==> config.mk <==
export PLATFORM = ihp-sg13g2
export DESIGN_NAME = kong_sprite_anim_flat
export DESIGN_NICKNAME = d
export VERILOG_FILES = /design/src/rtl/kong_pkg.sv /design/src/rtl/kong_sprite_anim_if.sv /design/src/rtl/kong_anim_fsm.sv /design/src/rtl/kong_sprite_anim.sv /design/src/flat_wrapper.sv
export SDC_FILE = /design/constraint.sdc
export NUM_CORES = 1
export LEC_CHECK = 0
export BUFFER_PORTS_ARGS = -buffer_cell sg13g2_buf_2
export CORE_UTILIZATION = 25
export DETAILED_ROUTE_END_ITERATION = 6
export PLACE_DENSITY = 0.4
export REMOVE_ABC_BUFFERS = 1
export SLEW_MARGIN = 20
export SYNTH_ARGS = -nofsm -noshare
export SYNTH_HDL_FRONTEND = slang
export SYNTH_SLANG_ARGS = --single-unit
==> constraint.sdc <==
create_clock -name clk -period 3.5 [get_ports clk]
set_input_delay 0.175 -clock clk [delete_from_list [all_inputs] [get_ports clk]]
set_output_delay 0.175 -clock clk [all_outputs]
set_load 0.01 [all_outputs]
==> src/rtl/kong_pkg.sv <==
// kong_pkg: game-state and animation encodings plus sprite colours for the Kong animator
package kong_pkg;
    typedef enum logic {
        KONG_INITIAL = 1'b0,
        KONG_PLAYING = 1'b1
    } game_state_e;
    typedef enum logic [1:0] {
        ANIM_NORMAL = 2'b00,
        ANIM_GET    = 2'b01,
        ANIM_HOLD   = 2'b10,
        ANIM_DROP   = 2'b11
    } anim_state_e;
    localparam logic [11:0] KONG_COL_NORMAL = 12'h0FF;
    localparam logic [11:0] KONG_COL_GET    = 12'h00F;
    localparam logic [11:0] KONG_COL_HOLD   = 12'h0F0;
    localparam logic [11:0] KONG_COL_DROP   = 12'hF00;
    localparam logic [11:0] KONG_COL_BG     = 12'hFFF;
    function automatic logic [11:0] anim_colour(anim_state_e s);
        return s == ANIM_GET  ? KONG_COL_GET  :
               s == ANIM_HOLD ? KONG_COL_HOLD :
               s == ANIM_DROP ? KONG_COL_DROP : KONG_COL_NORMAL;
    endfunction
endpackage

==> src/rtl/kong_sprite_anim_if.sv <==
// kong_sprite_anim_if: game-logic / scan inputs and pixel / animation outputs of the Kong animator
interface kong_sprite_anim_if;
    import kong_pkg::*;
    logic        frame_tick;
    logic        state;
    logic        throw_req;
    logic [9:0]  cx;
    logic [8:0]  cy;
    logic [9:0]  posX;
    logic [8:0]  posY;
    logic [11:0] ocolor;
    logic        opaque;
    anim_state_e animation_state;
    logic        barrel_spawn;
    logic        busy;
    modport master (
        output frame_tick, state, throw_req, cx, cy, posX, posY,
        input  ocolor, opaque, animation_state, barrel_spawn, busy
    );
    modport slave (
        input  frame_tick, state, throw_req, cx, cy, posX, posY,
        output ocolor, opaque, animation_state, barrel_spawn, busy
    );
endinterface

==> src/rtl/kong_anim_fsm.sv <==
// kong_anim_fsm: frame-timed NORMAL->GET->HOLD->DROP throw sequencer with one queued request
module kong_anim_fsm
    import kong_pkg::*;
#(
    parameter int GET_FRAMES  = 16,
    parameter int HOLD_FRAMES = 24,
    parameter int DROP_FRAMES = 8,
    parameter int CNT_W       = 8
) (
    input  logic        clk,
    input  logic        rst_n,
    input  logic        playing,
    input  logic        frame_tick,
    input  logic        throw_req,
    output anim_state_e anim,
    output logic        barrel_spawn,
    output logic        busy
);
    localparam logic [CNT_W-1:0] GET_LAST  = CNT_W'(GET_FRAMES - 1);
    localparam logic [CNT_W-1:0] HOLD_LAST = CNT_W'(HOLD_FRAMES - 1);
    localparam logic [CNT_W-1:0] DROP_LAST = CNT_W'(DROP_FRAMES - 1);

    anim_state_e      anim_q, anim_d;
    logic [CNT_W-1:0] cnt_q, cnt_d;
    logic             pending_q, pending_d;
    logic             spawn_q, spawn_d;
    logic             last;

    always_ff @(posedge clk) begin
        if (!rst_n) begin
            anim_q    <= ANIM_NORMAL;
            cnt_q     <= '0;
            pending_q <= 1'b0;
            spawn_q   <= 1'b0;
        end else begin
            anim_q    <= anim_d;
            cnt_q     <= cnt_d;
            pending_q <= pending_d;
            spawn_q   <= spawn_d;
        end
    end

    always_comb begin
        anim_d    = anim_q;
        cnt_d     = cnt_q;
        pending_d = pending_q;
        last      = cnt_q == (anim_q == ANIM_GET  ? GET_LAST :
                              anim_q == ANIM_HOLD ? HOLD_LAST : DROP_LAST);
        if (!playing) begin
            anim_d    = ANIM_NORMAL;
            cnt_d     = '0;
            pending_d = 1'b0;
        end else if (anim_q == ANIM_NORMAL) begin
            if (throw_req || pending_q) begin
                anim_d    = ANIM_GET;
                cnt_d     = '0;
                pending_d = 1'b0;
            end
        end else begin
            // a request while busy is remembered once; DROP wraps to NORMAL via the 2-bit add
            pending_d = pending_q | throw_req;
            if (frame_tick) begin
                cnt_d  = last ? '0 : cnt_q + 1'b1;
                anim_d = last ? anim_state_e'(anim_q + 2'd1) : anim_q;
            end
        end
    end

    always_comb begin
        spawn_d = anim_q == ANIM_HOLD && anim_d == ANIM_DROP;
        busy    = anim_q != ANIM_NORMAL;
    end

    assign anim         = anim_q;
    assign barrel_spawn = spawn_q;
endmodule

==> src/rtl/kong_sprite_anim.sv <==
// kong_sprite_anim: Kong throw animation plus registered bounding-box pixel colouring
module kong_sprite_anim
    import kong_pkg::*;
#(
    parameter int WIDTH       = 120,
    parameter int HEIGHT      = 160,
    parameter int GET_FRAMES  = 16,
    parameter int HOLD_FRAMES = 24,
    parameter int DROP_FRAMES = 8,
    parameter int CNT_W       = 8
) (
    input logic clk,
    input logic rst_n,
    kong_sprite_anim_if.slave bus
);
    localparam logic [10:0] HALF_W = 11'(WIDTH / 2);
    localparam logic [10:0] FULL_W = 11'(WIDTH);
    localparam logic [10:0] HALF_H = 11'(HEIGHT / 2);
    localparam logic [10:0] FULL_H = 11'(HEIGHT);

    anim_state_e anim;
    logic        playing, inside_x, inside_y;
    logic [10:0] sx, sy;
    logic        opaque_q, opaque_d;
    logic [11:0] ocolor_q, ocolor_d;

    assign playing = bus.state == KONG_PLAYING;

    kong_anim_fsm #(
        .GET_FRAMES (GET_FRAMES),
        .HOLD_FRAMES(HOLD_FRAMES),
        .DROP_FRAMES(DROP_FRAMES),
        .CNT_W      (CNT_W)
    ) u_fsm (
        .clk         (clk),
        .rst_n       (rst_n),
        .playing     (playing),
        .frame_tick  (bus.frame_tick),
        .throw_req   (bus.throw_req),
        .anim        (anim),
        .barrel_spawn(bus.barrel_spawn),
        .busy        (bus.busy)
    );

    // shifting the scan point by half the box keeps every term non-negative, so no wrap near 0 or 1023
    always_comb begin
        sx       = {1'b0, bus.cx} + HALF_W;
        sy       = {2'b0, bus.cy} + HALF_H;
        inside_x = sx >= {1'b0, bus.posX} && sx < {1'b0, bus.posX} + FULL_W;
        inside_y = sy >= {2'b0, bus.posY} && sy < {2'b0, bus.posY} + FULL_H;
        opaque_d = playing && inside_x && inside_y;
        ocolor_d = opaque_d ? anim_colour(anim) : KONG_COL_BG;
    end

    always_ff @(posedge clk) begin
        if (!rst_n) begin
            opaque_q <= 1'b0;
            ocolor_q <= KONG_COL_BG;
        end else begin
            opaque_q <= opaque_d;
            ocolor_q <= ocolor_d;
        end
    end

    assign bus.opaque          = opaque_q;
    assign bus.ocolor          = ocolor_q;
    assign bus.animation_state = anim;
endmodule

==> src/flat_wrapper.sv <==
// flat-port wrapper written by rule: the top's interface ports become plain ports
module kong_sprite_anim_flat import kong_pkg::*;
#(
    parameter int WIDTH       = 120,
    parameter int HEIGHT      = 160,
    parameter int GET_FRAMES  = 16,
    parameter int HOLD_FRAMES = 24,
    parameter int DROP_FRAMES = 8,
    parameter int CNT_W       = 8
)
  (clk, rst_n, bus_frame_tick, bus_state, bus_throw_req, bus_cx, bus_cy, bus_posX, bus_posY, bus_ocolor, bus_opaque, bus_animation_state, bus_barrel_spawn, bus_busy);
  kong_sprite_anim_if bus_i ();
  input logic clk;
  input logic rst_n;
  input wire logic [$bits(bus_i.frame_tick)-1:0] bus_frame_tick;
  input wire logic [$bits(bus_i.state)-1:0] bus_state;
  input wire logic [$bits(bus_i.throw_req)-1:0] bus_throw_req;
  input wire logic [$bits(bus_i.cx)-1:0] bus_cx;
  input wire logic [$bits(bus_i.cy)-1:0] bus_cy;
  input wire logic [$bits(bus_i.posX)-1:0] bus_posX;
  input wire logic [$bits(bus_i.posY)-1:0] bus_posY;
  output wire logic [$bits(bus_i.ocolor)-1:0] bus_ocolor;
  output wire logic [$bits(bus_i.opaque)-1:0] bus_opaque;
  output wire logic [$bits(bus_i.animation_state)-1:0] bus_animation_state;
  output wire logic [$bits(bus_i.barrel_spawn)-1:0] bus_barrel_spawn;
  output wire logic [$bits(bus_i.busy)-1:0] bus_busy;
  assign bus_i.frame_tick = bus_frame_tick;
  assign bus_i.state = bus_state;
  assign bus_i.throw_req = bus_throw_req;
  assign bus_i.cx = bus_cx;
  assign bus_i.cy = bus_cy;
  assign bus_i.posX = bus_posX;
  assign bus_i.posY = bus_posY;
  assign bus_ocolor = bus_i.ocolor;
  assign bus_opaque = bus_i.opaque;
  assign bus_animation_state = bus_i.animation_state;
  assign bus_barrel_spawn = bus_i.barrel_spawn;
  assign bus_busy = bus_i.busy;
  kong_sprite_anim #(.WIDTH(WIDTH), .HEIGHT(HEIGHT), .GET_FRAMES(GET_FRAMES), .HOLD_FRAMES(HOLD_FRAMES), .DROP_FRAMES(DROP_FRAMES), .CNT_W(CNT_W)) u_core (.clk(clk), .rst_n(rst_n), .bus(bus_i));
endmodule
# Yosys cells after proc, flatten, opt, wreduce, memory -nomap -nowiden
# Index checks and enable logic that the tools add are counted.
dict set report word_totals {
  regBits 25
  inputBits 43
  out_inout_bits 17
  elab_cells 55
}
dict set report op_classes {
  addsub 6
  n_lt_le_gt_ge 4
  n_eq_ne 6
  muxes 16
  n_bitwise 3
  n_reduce_logical 13
}
# op n
set op_table {}
lappend op_table {{$mux W12} 3}
lappend op_table {{$mux W8} 4}
lappend op_table {{$lt A11 B11 Y1} 2}
lappend op_table {{$add A10 B6 Y11 const B} 1}
lappend op_table {{$add A10 B7 Y11 const B} 1}
lappend op_table {{$ge A11 B10 Y1} 1}
lappend op_table {{$ge A11 B9 Y1} 1}
lappend op_table {{$add A9 B7 Y10 const B} 1}
lappend op_table {{$add A9 B8 Y10 const B} 1}
lappend op_table {{$mux W2} 5}
lappend op_table {{$mux W5} 2}
lappend op_table {{$add A8 B1 Y8 const B} 1}
lappend op_table {{$eq A8 B5 Y1} 1}
lappend op_table {{$eq A2 B2 Y1 const B} 3}
lappend op_table {{$reduce_and A2 Y1} 3}
lappend op_table {{$logic_and A1 B1 Y1} 5}
lappend op_table {{$reduce_bool A2 Y1} 2}
lappend op_table {{$reduce_or A3 Y1} 1}
lappend op_table {{$add A2 B1 Y2 const B} 1}
lappend op_table {{$eq A2 B1 Y1 const B} 1}
lappend op_table {{$logic_not A2 Y1} 1}
lappend op_table {{$mux W1} 2}
lappend op_table {{$ne A2 B1 Y1 const B} 1}
lappend op_table {{$not A1 Y1} 2}
lappend op_table {{2 further kinds} 2}

# Depth between registers and ports, before layout
# Gate-level depths: netlist of the first run.
dict set report depth {
  depth_word 10
  depth_mapped 11
  mapped_depth_nobuf 9
}

# Modules after synthesis
# From an unflattened synthesis of the first run, not the netlist that was laid out.
dict set report unflattened {
  hier_cells 331
  area_unflattened_um2 3871.6
}
# mod instances cells_each area_per_inst_um2 seq_area_each_um2
set by_module_without_submodules {}
lappend by_module_without_submodules {kong_sprite_anim 1 242 2501.8 196.0}
lappend by_module_without_submodules {kong_anim_fsm 1 89 1369.8 587.9}

# Worst setup path after synthesis of the first run
# Ideal clock, no wire load.
dict set report synth_timing {
  kind {input to register}
  startpoint {input bus_cx[3]}
  endpoint {register u_core.opaque_q, in the netlist u_core.bus.opaque}
  setup_time_ps 117
  arrival_time_ps 1327
  required_time_ps 3383
  setup_slack_ps 2056
  cell_stages 11
  path_buffers 3
  cell_sequence {buf_8 -> or4_1 -> buf_4 -> nand3_1 -> buf_8 -> nand3_1 -> a221oi_1 -> nand4_1 -> a21oi_1 -> and3_2 -> and2_1}
}
dict set report synth_between {
  elab_chain_len 5
  word_cells_on_any_way 6
  cone_classes {add/sub (1); order compare (2); reduce/logical (3)}
}
# element line_no
set synth_rtl {}
lappend synth_rtl {{from (decl)} flat_wrapper.sv:18} ;# input wire logic [$bits(bus_i.cx)-1:0] bus_cx;
lappend synth_rtl {{$add A10 B6 Y11 (*)} kong_sprite_anim.sv:47} ;# sx = {1'b0, bus.cx} + HALF_W;
lappend synth_rtl {{$ge A11 B10 Y1 or $lt A11 B11 Y1 (tied branches)} kong_sprite_anim.sv:49} ;# inside_x = sx >= {1'b0, bus.posX} && sx < {1'b0, bus.posX} + FULL_W;
lappend synth_rtl {{$logic_and A1 B1 Y1 (*)} kong_sprite_anim.sv:49}
lappend synth_rtl {{$logic_and A1 B1 Y1 (*) (2 in series)} kong_sprite_anim.sv:51} ;# opaque_d = playing && inside_x && inside_y;
lappend synth_rtl {{to (signal assigned)} kong_sprite_anim.sv:60} ;# opaque_q <= opaque_d;
lappend synth_rtl {{to (decl)} kong_sprite_anim.sv:24} ;# logic opaque_q, opaque_d;
# Every way passes the cells marked *; elsewhere a longest branch is shown, timed or not.
# A chain may end at the register's enable or synchronous reset.

# Final worst setup path of the first run
dict set report layout_timing {
  startpoint {register u_core.u_fsm.anim_q[0], in the netlist u_core.u_fsm.anim[0]}
  endpoint {register u_core.u_fsm.cnt_q[7]}
}
dict set report layout_between {
  elab_chain_len 7
  word_cells_on_any_way 12
  cone_classes {eq/ne (4); mux (5); reduce/logical (3)}
}
# element line_no
set layout_rtl {}
lappend layout_rtl {{from (decl)} kong_anim_fsm.sv:23} ;# anim_state_e anim_q, anim_d;
lappend layout_rtl {{from (signal assigned)} kong_anim_fsm.sv:36} ;# anim_q <= anim_d;
lappend layout_rtl {{$eq A2 B2 Y1} kong_anim_fsm.sv:48} ;# anim_q == ANIM_HOLD ? HOLD_LAST : DROP_LAST);
lappend layout_rtl {{$mux W5} kong_anim_fsm.sv:48}
lappend layout_rtl {{$mux W5} kong_anim_fsm.sv:47} ;# last = cnt_q == (anim_q == ANIM_GET ? GET_LAST :
lappend layout_rtl {{$eq A8 B5 Y1} kong_anim_fsm.sv:47}
lappend layout_rtl {{$mux W8} kong_anim_fsm.sv:63} ;# cnt_d = last ? '0 : cnt_q + 1'b1;
lappend layout_rtl {{$mux W8} kong_anim_fsm.sv:62} ;# if (frame_tick) begin
lappend layout_rtl {{$mux W8} kong_anim_fsm.sv:53} ;# end else if (anim_q == ANIM_NORMAL) begin
lappend layout_rtl {{to (signal assigned)} kong_anim_fsm.sv:37} ;# cnt_q <= cnt_d;
lappend layout_rtl {{to (decl)} kong_anim_fsm.sv:24} ;# logic [CNT_W-1:0] cnt_q, cnt_d;
# Parallel ways exist; a longest one is shown, timed or not. The select of a mux whose other input is x is not followed.

==> results of run 1 <==
## metrics by stage
stage / power, uW / instance area, um2 / util, % / cells / setup WS, ns
after floorplan: 330 / 3890 / - / 346 / 2.08
after global placement: 391 / 4590 / 28.9 / 427 / 1.81
after detailed placement: 390 / 4590 / 28.9 / 427 / 1.82
after CTS: 486 / 4660 / 29.4 / 432 / 1.94
after global routing: 516 / 4660 / 29.4 / 432 / 1.75
final: 482 / 4660 / 29.4 / 432 / 1.96
## report_power, final
| part | internal [uW] | total, uW | switching, uW |
|---|---|---|---|
| logic | 60.5 | 142 | 81.5 |
| clock network | 52.3 | 94.5 | 41.6 |
| registers | 244 | 246 | 1.20 |
| total | 357 | 482 | 124 |
## worst reg2reg max path, delay by kind of cell (launching register included)
kind                   cells  stage delay [ns]
XOR/XNOR                   1             0.12
buffers and inverters      1             0.13
AO/OA/AOI/OAI              1             0.26
flip-flops                 1             0.24
AND/OR/NAND/NOR            5             0.66
## synth_stat cells
cell type  number
and3_2          1
nor2_1         31
a21o_1         13
a221oi_1        9
and3_1          1
mux2_1          4
nand2b_1       14
tiehi           1
and4_1          1
o21ai_1        42
nor2b_1        12
nor4_1          4
buf_8           3
and2_1         11
xor2_1          9
a22oi_1         9
nand3_1        21
or4_1           3
a21oi_1        31
or3_1           2
buf_4           2
buf_2           2
inv_1          20
buf_1          24
nand2_1        33
nor3_1         14
dfrbpq_1       16
nand4_1         9
nand3b_1       10
xnor2_1         7
or2_1           3
## worst paths after layout
check / startpoint / to / slack, ns / cells past startpoint
worst max-delay path: u_core.u_fsm.anim[0]$_SDFF_PN0_ / u_core.u_fsm.cnt_q[7]$_SDFFE_PN0P_ / 1.96 / 8
worst max register to register: u_core.u_fsm.anim[0]$_SDFF_PN0_ / u_core.u_fsm.cnt_q[7]$_SDFFE_PN0P_ / 1.96 / 8
worst min-delay path: bus_throw_req / u_core.u_fsm.pending_q$_SDFFE_PN0P_ / 0.25 / 3
worst min register to register: u_core.u_fsm.cnt_q[2]$_SDFFE_PN0P_ / u_core.u_fsm.cnt_q[2]$_SDFFE_PN0P_ / 0.34 / 2
## metal layers
metal   up-vias  track usage, %
Metal2     1166            12.4
Metal5        -               0
Metal3       38            7.81
Metal1     1400               -
Metal4        0               0
## logic make-up (layout without fill, tap and decap cells)
group	Yosys count	in the layout	share of synthesized area, %
mux	4	4	1.78
flops	16	16	19.2
buf+inv	51	106	9.84
xor+xnor	16	16	5.70
compound gates	104	104	25.9
simple gates	170	170	37.4
other cells	1	16	0.178
## state kept, by name, summed over array words and instances (netlist names)
signal	cells
u_core.u_fsm.barrel_spawn	1
u_core.bus.ocolor	3
u_core.bus.opaque	1
u_core.u_fsm.pending_q	1
u_core.u_fsm.anim	2
u_core.u_fsm.cnt_q	8
## area by class of cell
cell class / count / area share (%)
multi-input combinational: 294 / 61.9
timing repair buffer: 81 / 14.9
clock buffer: 5 / 1.56
sequential: 16 / 16.8
inverter: 20 / 2.34
tie: 16 / 2.49
==> flow_summary.toml, run 1 <==
[setup_path]
crit_type = "flop to flop"
cp_top_family = "simple AND/OR/NAND/NOR gates"
critPathMaxStageDelay_ns = 0.26
path_common_cell = "nor2_1"
worst_setup_path_end_kind = "flop"
arrival_ns = 1.60
cp_slowest_cell = "o21ai_1"
path_cells = "nor2_1, inv_1, o21ai_1, nor2b_1, and2_1, nand4_1, xor2_1, nor2_1"
crit_fanout = 7
cp-start-kind = "flop"
crit_buf_inv = 1
critPathRequiredTime_ns = 3.56

[timing]
min_period_ns = 1.54
setup_tns_ns = 0
setup_viol_count_final = 0
relSlewSlack_pct = 85.7
fmax_ghz = 0.651
slew_violations = 0
worst_slew_pin_slew_ns = 0.359
period_share_pct = 43.9
whs_ns = 0.254
skew_ns = 0.000990
finalHoldViolations = 0
rsz0062_at_grt = "false"
drv_fanout = 0

[cts]
path_clk_slew_ns = 0.04
cts_root_buffer = "buf_4"
cts_resized = 0
cts_tree = "done"
insertion_delay_ns = 0.18
ctsHoldBuffers = 0
numClockSinks = 16
cts_buffers = 5
htreeDepth = 2
cts_setup_buffers = 0
clk_path_buf_depth = 2

[layout]
final_cell_mix = "buf_2 (59), o21ai_1 (42), nand2_1 (33)"
drive_gt1_share_pct = 15.0
layout.area.seq_um2 = 784
multiInputGateArea_mm2 = 0.00288
antenna_cells = 0
final_common_cell = "buf_2"
fill_cells = 1161
syn2layout_area_growth_pct = 14.3
fin_nets = 477

[synthesis]
yosysSeqAreaShare_pct = 19.2
ys_top_cells_by_area = "dfrbpq_1 (19%), o21ai_1 (9.4%), a21oi_1 (6.9%), nand2_1 (5.9%), nor2_1 (5.5%)"
synthCells = 362
yosysTopAreaCell = "dfrbpq_1"
ys_warn_count = 1
synth.top_cell.area_share_pct = 19.2
ys_ff_latch = 16
ys_types = 31
syn_area_mm2 = 0.00408
syn_area_per_cell_um2 = 11.3

[die]
start_util_pct = 25.7
fp.dieW_um = 163
taps = 0
rows = 33
core_mm2 = 0.0159
dieHeight_um = 163
ioPinCount = 60
dieArea_mm2 = 0.0265

[detailed_routing]
viasPerCell = 6.03
postRouteAntennaNets = 0
wl_metal2_mm = 4.94
via_count = 2604
drt_first_pass_iters = 4
wl_metal3_mm = 4.34
wl_per_cell_um = 21.9
first_iter_violations = 117
wl_metal4_um = 185
wl_mm = 9.46
top_layer = "Metal4"
drc = 0

[min_path]
hold_path.class = "input pin to flop"

[placement]
hpwl_mm = 7.82
portBuffers = 59
gp_congestion = 0.490

[outcome]
status = "completed"

[global_route]
track_usage_pct = 4.93
antenna_found_initial = 0
grt_max_degree = 9
grt_pass1_wl_mm = 15.7
gr-total-overflow = 0
grt_pass1_vias = 2630

[power]
p_leak_uw = 0.702
powerDensity_mw_per_mm2 = 103
ir_worst_vdd_mv = 1.66

[flow_run]
maxCapViolations = 0
Note: power is estimated with default switching activity, not from simulation.
==> inputs of run 2 (changes only) <==
PLACE_DENSITY = 0.41   (was 0.4)
clock period = 1.32 ns   (was 3.5 ns; I/O delays follow)
==> flow_summary.toml, run 2 (synthesized netlist as in run 1, its figures left out) <==
[outcome]
status = "completed"

[placement]
portBuffers = 59
hpwl_mm = 8.18
dp_slack_ns = -0.0817
gp_congestion = 0.488

[power]
power_frac_seq_pct = 49.2
ir_worst_vdd_mv = 1.92
swShare_pct = 26.1
p_comb_share_pct = 31.6
switchingPower_uw = 345
clkPwrFrac_pct = 19.2
cellInternalPower_uw = 976
powerDensity_mw_per_mm2 = 261
p_leak_uw = 0.684

[cts]
numClockSinks = 16
path_clk_slew_ns = 0.04
cts_root_buffer = "buf_4"
htreeDepth = 2
insertion_delay_ns = 0.18
cts_tree = "done"
cts_buffers = 5
clk_path_buf_depth = 2

[detailed_routing]
drt_first_pass_iters = 4
wl_mm = 9.86
wl_metal4_um = 186
via_count = 2703
postRouteAntennaNets = 0
wl_metal2_mm = 5.08
wl_metal3_mm = 4.59
first_iter_violations = 154
drc = 0
viasPerCell = 5.74
wl_per_cell_um = 20.9

[die]
ioPinCount = 60
core_mm2 = 0.0159
start_util_pct = 25.7
dieArea_mm2 = 0.0265
fp.dieW_um = 163
rows = 33
taps = 0
dieHeight_um = 163

[setup_path]
path_cells = "buf_8, buf_2, buf_2, nand3b_1, a221oi_1, o21ai_1, a22oi_1, o21ai_1, a21oi_2, o21ai_1, buf_2, and2_1"
rr_worst_depth = 7
crit_fanout = 7
cp-start-kind = "input pin"
cp_slowest_cell = "a221oi_1"
critPathMaxStageDelay_ns = 0.19
critPathRequiredTime_ns = 1.39
worst_setup_path_end_kind = "flop"
arrival_ns = 1.28
crit_type = "input pin to flop"

[timing]
fmax_ghz = 0.832
worst_slack_ns = 0.117
slew_violations = 0
setup_viol_count_final = 0
min_period_ns = 1.20
skew_ns = 0.00272
worst_slew_pin_slew_ns = 0.285
drv_fanout = 0
finalHoldViolations = 0
period_share_pct = 91.1
setup_tns_ns = 0
whs_ns = 0.146
relSlewSlack_pct = 88.6

[min_path]
min_path_cells = 4
hold_path.class = "input pin to flop"

[layout]
drive_gt1_share_pct = 18.7
layout.area.seq_um2 = 784
fin_nets = 516
syn2layout_area_growth_pct = 24.1
top_register = "u_core.u_fsm.cnt_q"
multiInputGateArea_mm2 = 0.00293
final_cell_mix = "buf_2 (71), buf_1 (46), o21ai_1 (42)"
largest_reg_flops = 8
antenna_cells = 0
final_common_cell = "buf_2"
fill_cells = 1143

[global_route]
antenna_found_initial = 0
gr-total-overflow = 0
grt_pass1_wl_mm = 16.1
track_usage_pct = 5.09
grt_max_degree = 9
grt_pass1_vias = 2792

[flow_run]
maxCapViolations = 0
-- run 2: cell count changes in the layout (fill, tap and decap cells not counted), sizes merged --
cell,delta
buf,+39
-- run 2: layout make-up --
| cell class | instances | area share, % |
|---|---|---|
| Inverter | 20 | 2.19 |
| Clock buffer | 5 | 1.43 |
| Multi-Input combinational cell | 294 | 57.9 |
| Timing Repair Buffer | 120 | 20.7 |
| Tie cell | 16 | 2.30 |
| Sequential cell | 16 | 15.5 |
-- run 2: path summary, 6_finish.rpt --
path | from | end | slack (ns)
worst max-delay path | bus_cx[2] | u_core.bus.opaque$_SDFF_PN0_ | 0.12
worst min-delay path | bus_frame_tick | u_core.u_fsm.cnt_q[0]$_SDFFE_PN0P_ | 0.15
worst min register to register | u_core.u_fsm.cnt_q[2]$_SDFFE_PN0P_ | u_core.u_fsm.cnt_q[2]$_SDFFE_PN0P_ | 0.34
worst max register to register | u_core.u_fsm.cnt_q[1]$_SDFFE_PN0P_ | u_core.u_fsm.anim[1]$_SDFF_PN0_ | 0.14
-- run 2: worst max-delay path: cells and delay by family --
| family | cells | cell delay (ns) |
|---|---|---|
| AO/OA/AOI/OAI | 6 | 0.65 |
| buffers and inverters | 4 | 0.37 |
| AND/OR/NAND/NOR | 2 | 0.19 |
-- run 2: what timing repair did --
item                       4_1_cts  5_1_grt
hold buffers                     0        0
gates resized for setup          0       12
setup endpoints to repair        0        9
setup buffers                    0        3
-- run 2: layer usage --
metal / track usage [%] / share of wire [%]
Metal2: 12.2 / 52
Metal3: 8.43 / 47
Metal4: 0.208 / 1.9
Metal5: 0 / 0
-- run 2: power by group through the flow --
| stage | Clock [uW] | Sequential, uW | Combinational [uW] |
|---|---|---|---|
| after CTS | 263 | 650 | 404 |
| after detailed placement | 0 | 657 | 402 |
| after floorplan | 0 | 659 | 215 |
| final | 254 | 650 | 418 |
| after global placement | 0 | 657 | 404 |
| after global routing | 287 | 649 | 472 |
-- run 2: through the flow --
| step | utilization, % | cells | cell area, um2 | power, uW |
|---|---|---|---|---|
| 6_report | 31.9 | 471 | 5060 | 1320 |
| 5_1_grt | 31.9 | 471 | 5060 | 1410 |
| 4_1_cts | 31.2 | 468 | 4960 | 1320 |
| 3_5_place_dp | 30.8 | 463 | 4880 | 1060 |
| 3_3_place_gp | 30.8 | 463 | 4880 | 1060 |
| 2_1_floorplan | - | 346 | 3890 | 874 |
==> inputs of run 3 (changes only) <==
GPL_ROUTABILITY_DRIVEN = 0   (was not set)
PLACE_DENSITY = not set   (was 0.41)
PLACE_DENSITY_LB_ADDON = 0.08   (was not set)
==> flow_summary.toml, run 3 (synthesized netlist as in run 1, its figures left out) <==
[setup_path]
cp-start-kind = "input pin"
crit_fanout = 8
arrival_ns = 1.26
critPathRequiredTime_ns = 1.38
crit_start = "bus_cx[3]"
worst_setup_path_end_kind = "flop"
r2r_start = "u_core.u_fsm.anim[1]$_SDFF_PN0_"
crit_type = "input pin to flop"

[cts]
cts_setup_buffers = 0
cts_root_buffer = "buf_4"
clk_path_buf_depth = 2
insertion_delay_ns = 0.18
cts_tree = "done"
path_clk_slew_ns = 0.04
numClockSinks = 16
cts_buffers = 5
htreeDepth = 2

[detailed_routing]
postRouteAntennaNets = 0
wl_per_cell_um = 20.9
viasPerCell = 5.67
first_iter_violations = 148
via_count = 2660
drc = 0
drt_first_pass_iters = 4
wl_mm = 9.80
wl_metal3_mm = 4.76
wl_metal2_mm = 4.96
wl_metal4_um = 88

[power]
power_frac_seq_pct = 49.6
p_comb_share_pct = 31.3
p_leak_uw = 0.685
switchingPower_uw = 337
swShare_pct = 25.7
cellInternalPower_uw = 973
powerDensity_mw_per_mm2 = 261
ir_worst_vdd_mv = 2.39
clkPwrFrac_pct = 19.1

[timing]
min_period_ns = 1.20
setup_tns_ns = 0
worst_slew_pin_slew_ns = 0.239
skew_ns = 0.00240
finalHoldViolations = 0
setup_viol_count_final = 0
period_share_pct = 91.0
drv_fanout = 0
slew_violations = 0
fmax_ghz = 0.833
relSlewSlack_pct = 90.5
rsz0062_at_grt = "true"

[die]
start_util_pct = 25.7
taps = 0
core_mm2 = 0.0159
dieHeight_um = 163
fp.dieW_um = 163
dieArea_mm2 = 0.0265
rows = 33
ioPinCount = 60

[layout]
final_design_area_no_fill_mm2 = 0.00502
fin_nets = 514
drive_gt1_share_pct = 17.7
final_cell_mix = "buf_2 (71), buf_1 (44), o21ai_1 (42)"
syn2layout_area_growth_pct = 23.1
top_register = "u_core.u_fsm.cnt_q"
largest_reg_flops = 8
final_common_cell = "buf_2"
antenna_cells = 0
stdcell_count = 469

[placement]
postPlaceCellArea_mm2 = 0.00489
place_inst = 464
hpwl_mm = 8.24
portBuffers = 59

[flow_run]
maxCapViolations = 0

[global_route]
grt_max_degree = 9
track_usage_pct = 5.16
grt_pass1_vias = 2799
antenna_found_initial = 0
gr-total-overflow = 0
grt_pass1_wl_mm = 16.4

[min_path]
hold_start = "bus_frame_tick"
hold_path.class = "input pin to flop"

[outcome]
status = "completed"
[run 3: cell count changes in the layout (fill, tap and decap cells not counted), sizes merged]
cell	before	now
buf	125	123
[run 3: area by class of cell]
class	count	area, um2
Clock buffer	5	72.6
Fill cell	1147	10900
Inverter	20	109
Multi-Input combinational cell	294	2900
Sequential cell	16	784
Tie cell	16	116
Timing Repair Buffer	118	1030
[run 3: per-stage QoR]
step	worst slack, ns	utilization, %	total power (uW)	hold slack [ns]
final	0.119	31.6	1310	0.150
after global routing	-0.0340	31.6	1400	0.147
after CTS	0.0736	31.3	1320	0.145
after detailed placement	-0.123	30.8	1060	0.297
after global placement	-0.139	30.8	1060	0.298
after floorplan	-0.0954	-	874	0.208
[run 3: what timing repair did]
action / in CTS / in global routing
gates resized for setup: 0 / 10
endpoints found under the setup margin: 0 / 8
hold buffers: 0 / 0
[run 3: final timing paths]
kind / slack, ns / to / cells past startpoint
worst min-delay path: 0.15 / u_core.u_fsm.cnt_q[0]$_SDFFE_PN0P_ / 4
worst max-delay path: 0.12 / u_core.bus.ocolor[10]$_SDFF_PN1_ / 11
worst min register to register: 0.34 / u_core.u_fsm.cnt_q[2]$_SDFFE_PN0P_ / 2
worst max register to register: 0.13 / u_core.u_fsm.cnt_q[7]$_SDFFE_PN0P_ / 8
[run 3: critical path, cell delays in order]
cell	delay, ns
buf_2	0.06
buf_1	0.14
nor3_1	0.17
buf_2	0.14
nand3b_1	0.09
a21oi_1	0.10
o21ai_1	0.08
nand3_1	0.06
a21oi_1	0.05
o21ai_1	0.19
nand3_1	0.12
[run 3: power by group through the flow]
stage	Clock (uW)	Combinational [uW]	Sequential [uW]
2_1_floorplan	0	215	659
3_3_place_gp	0	404	657
3_5_place_dp	0	403	657
4_1_cts	261	405	650
5_1_grt	282	463	650
6_report	251	410	650
[run 3: per-layer routing]
metal	GRT usage, %	part of all wire (%)
Metal5	0	0
Metal2	12.2	51
Metal4	0	0.90
Metal3	8.80	49
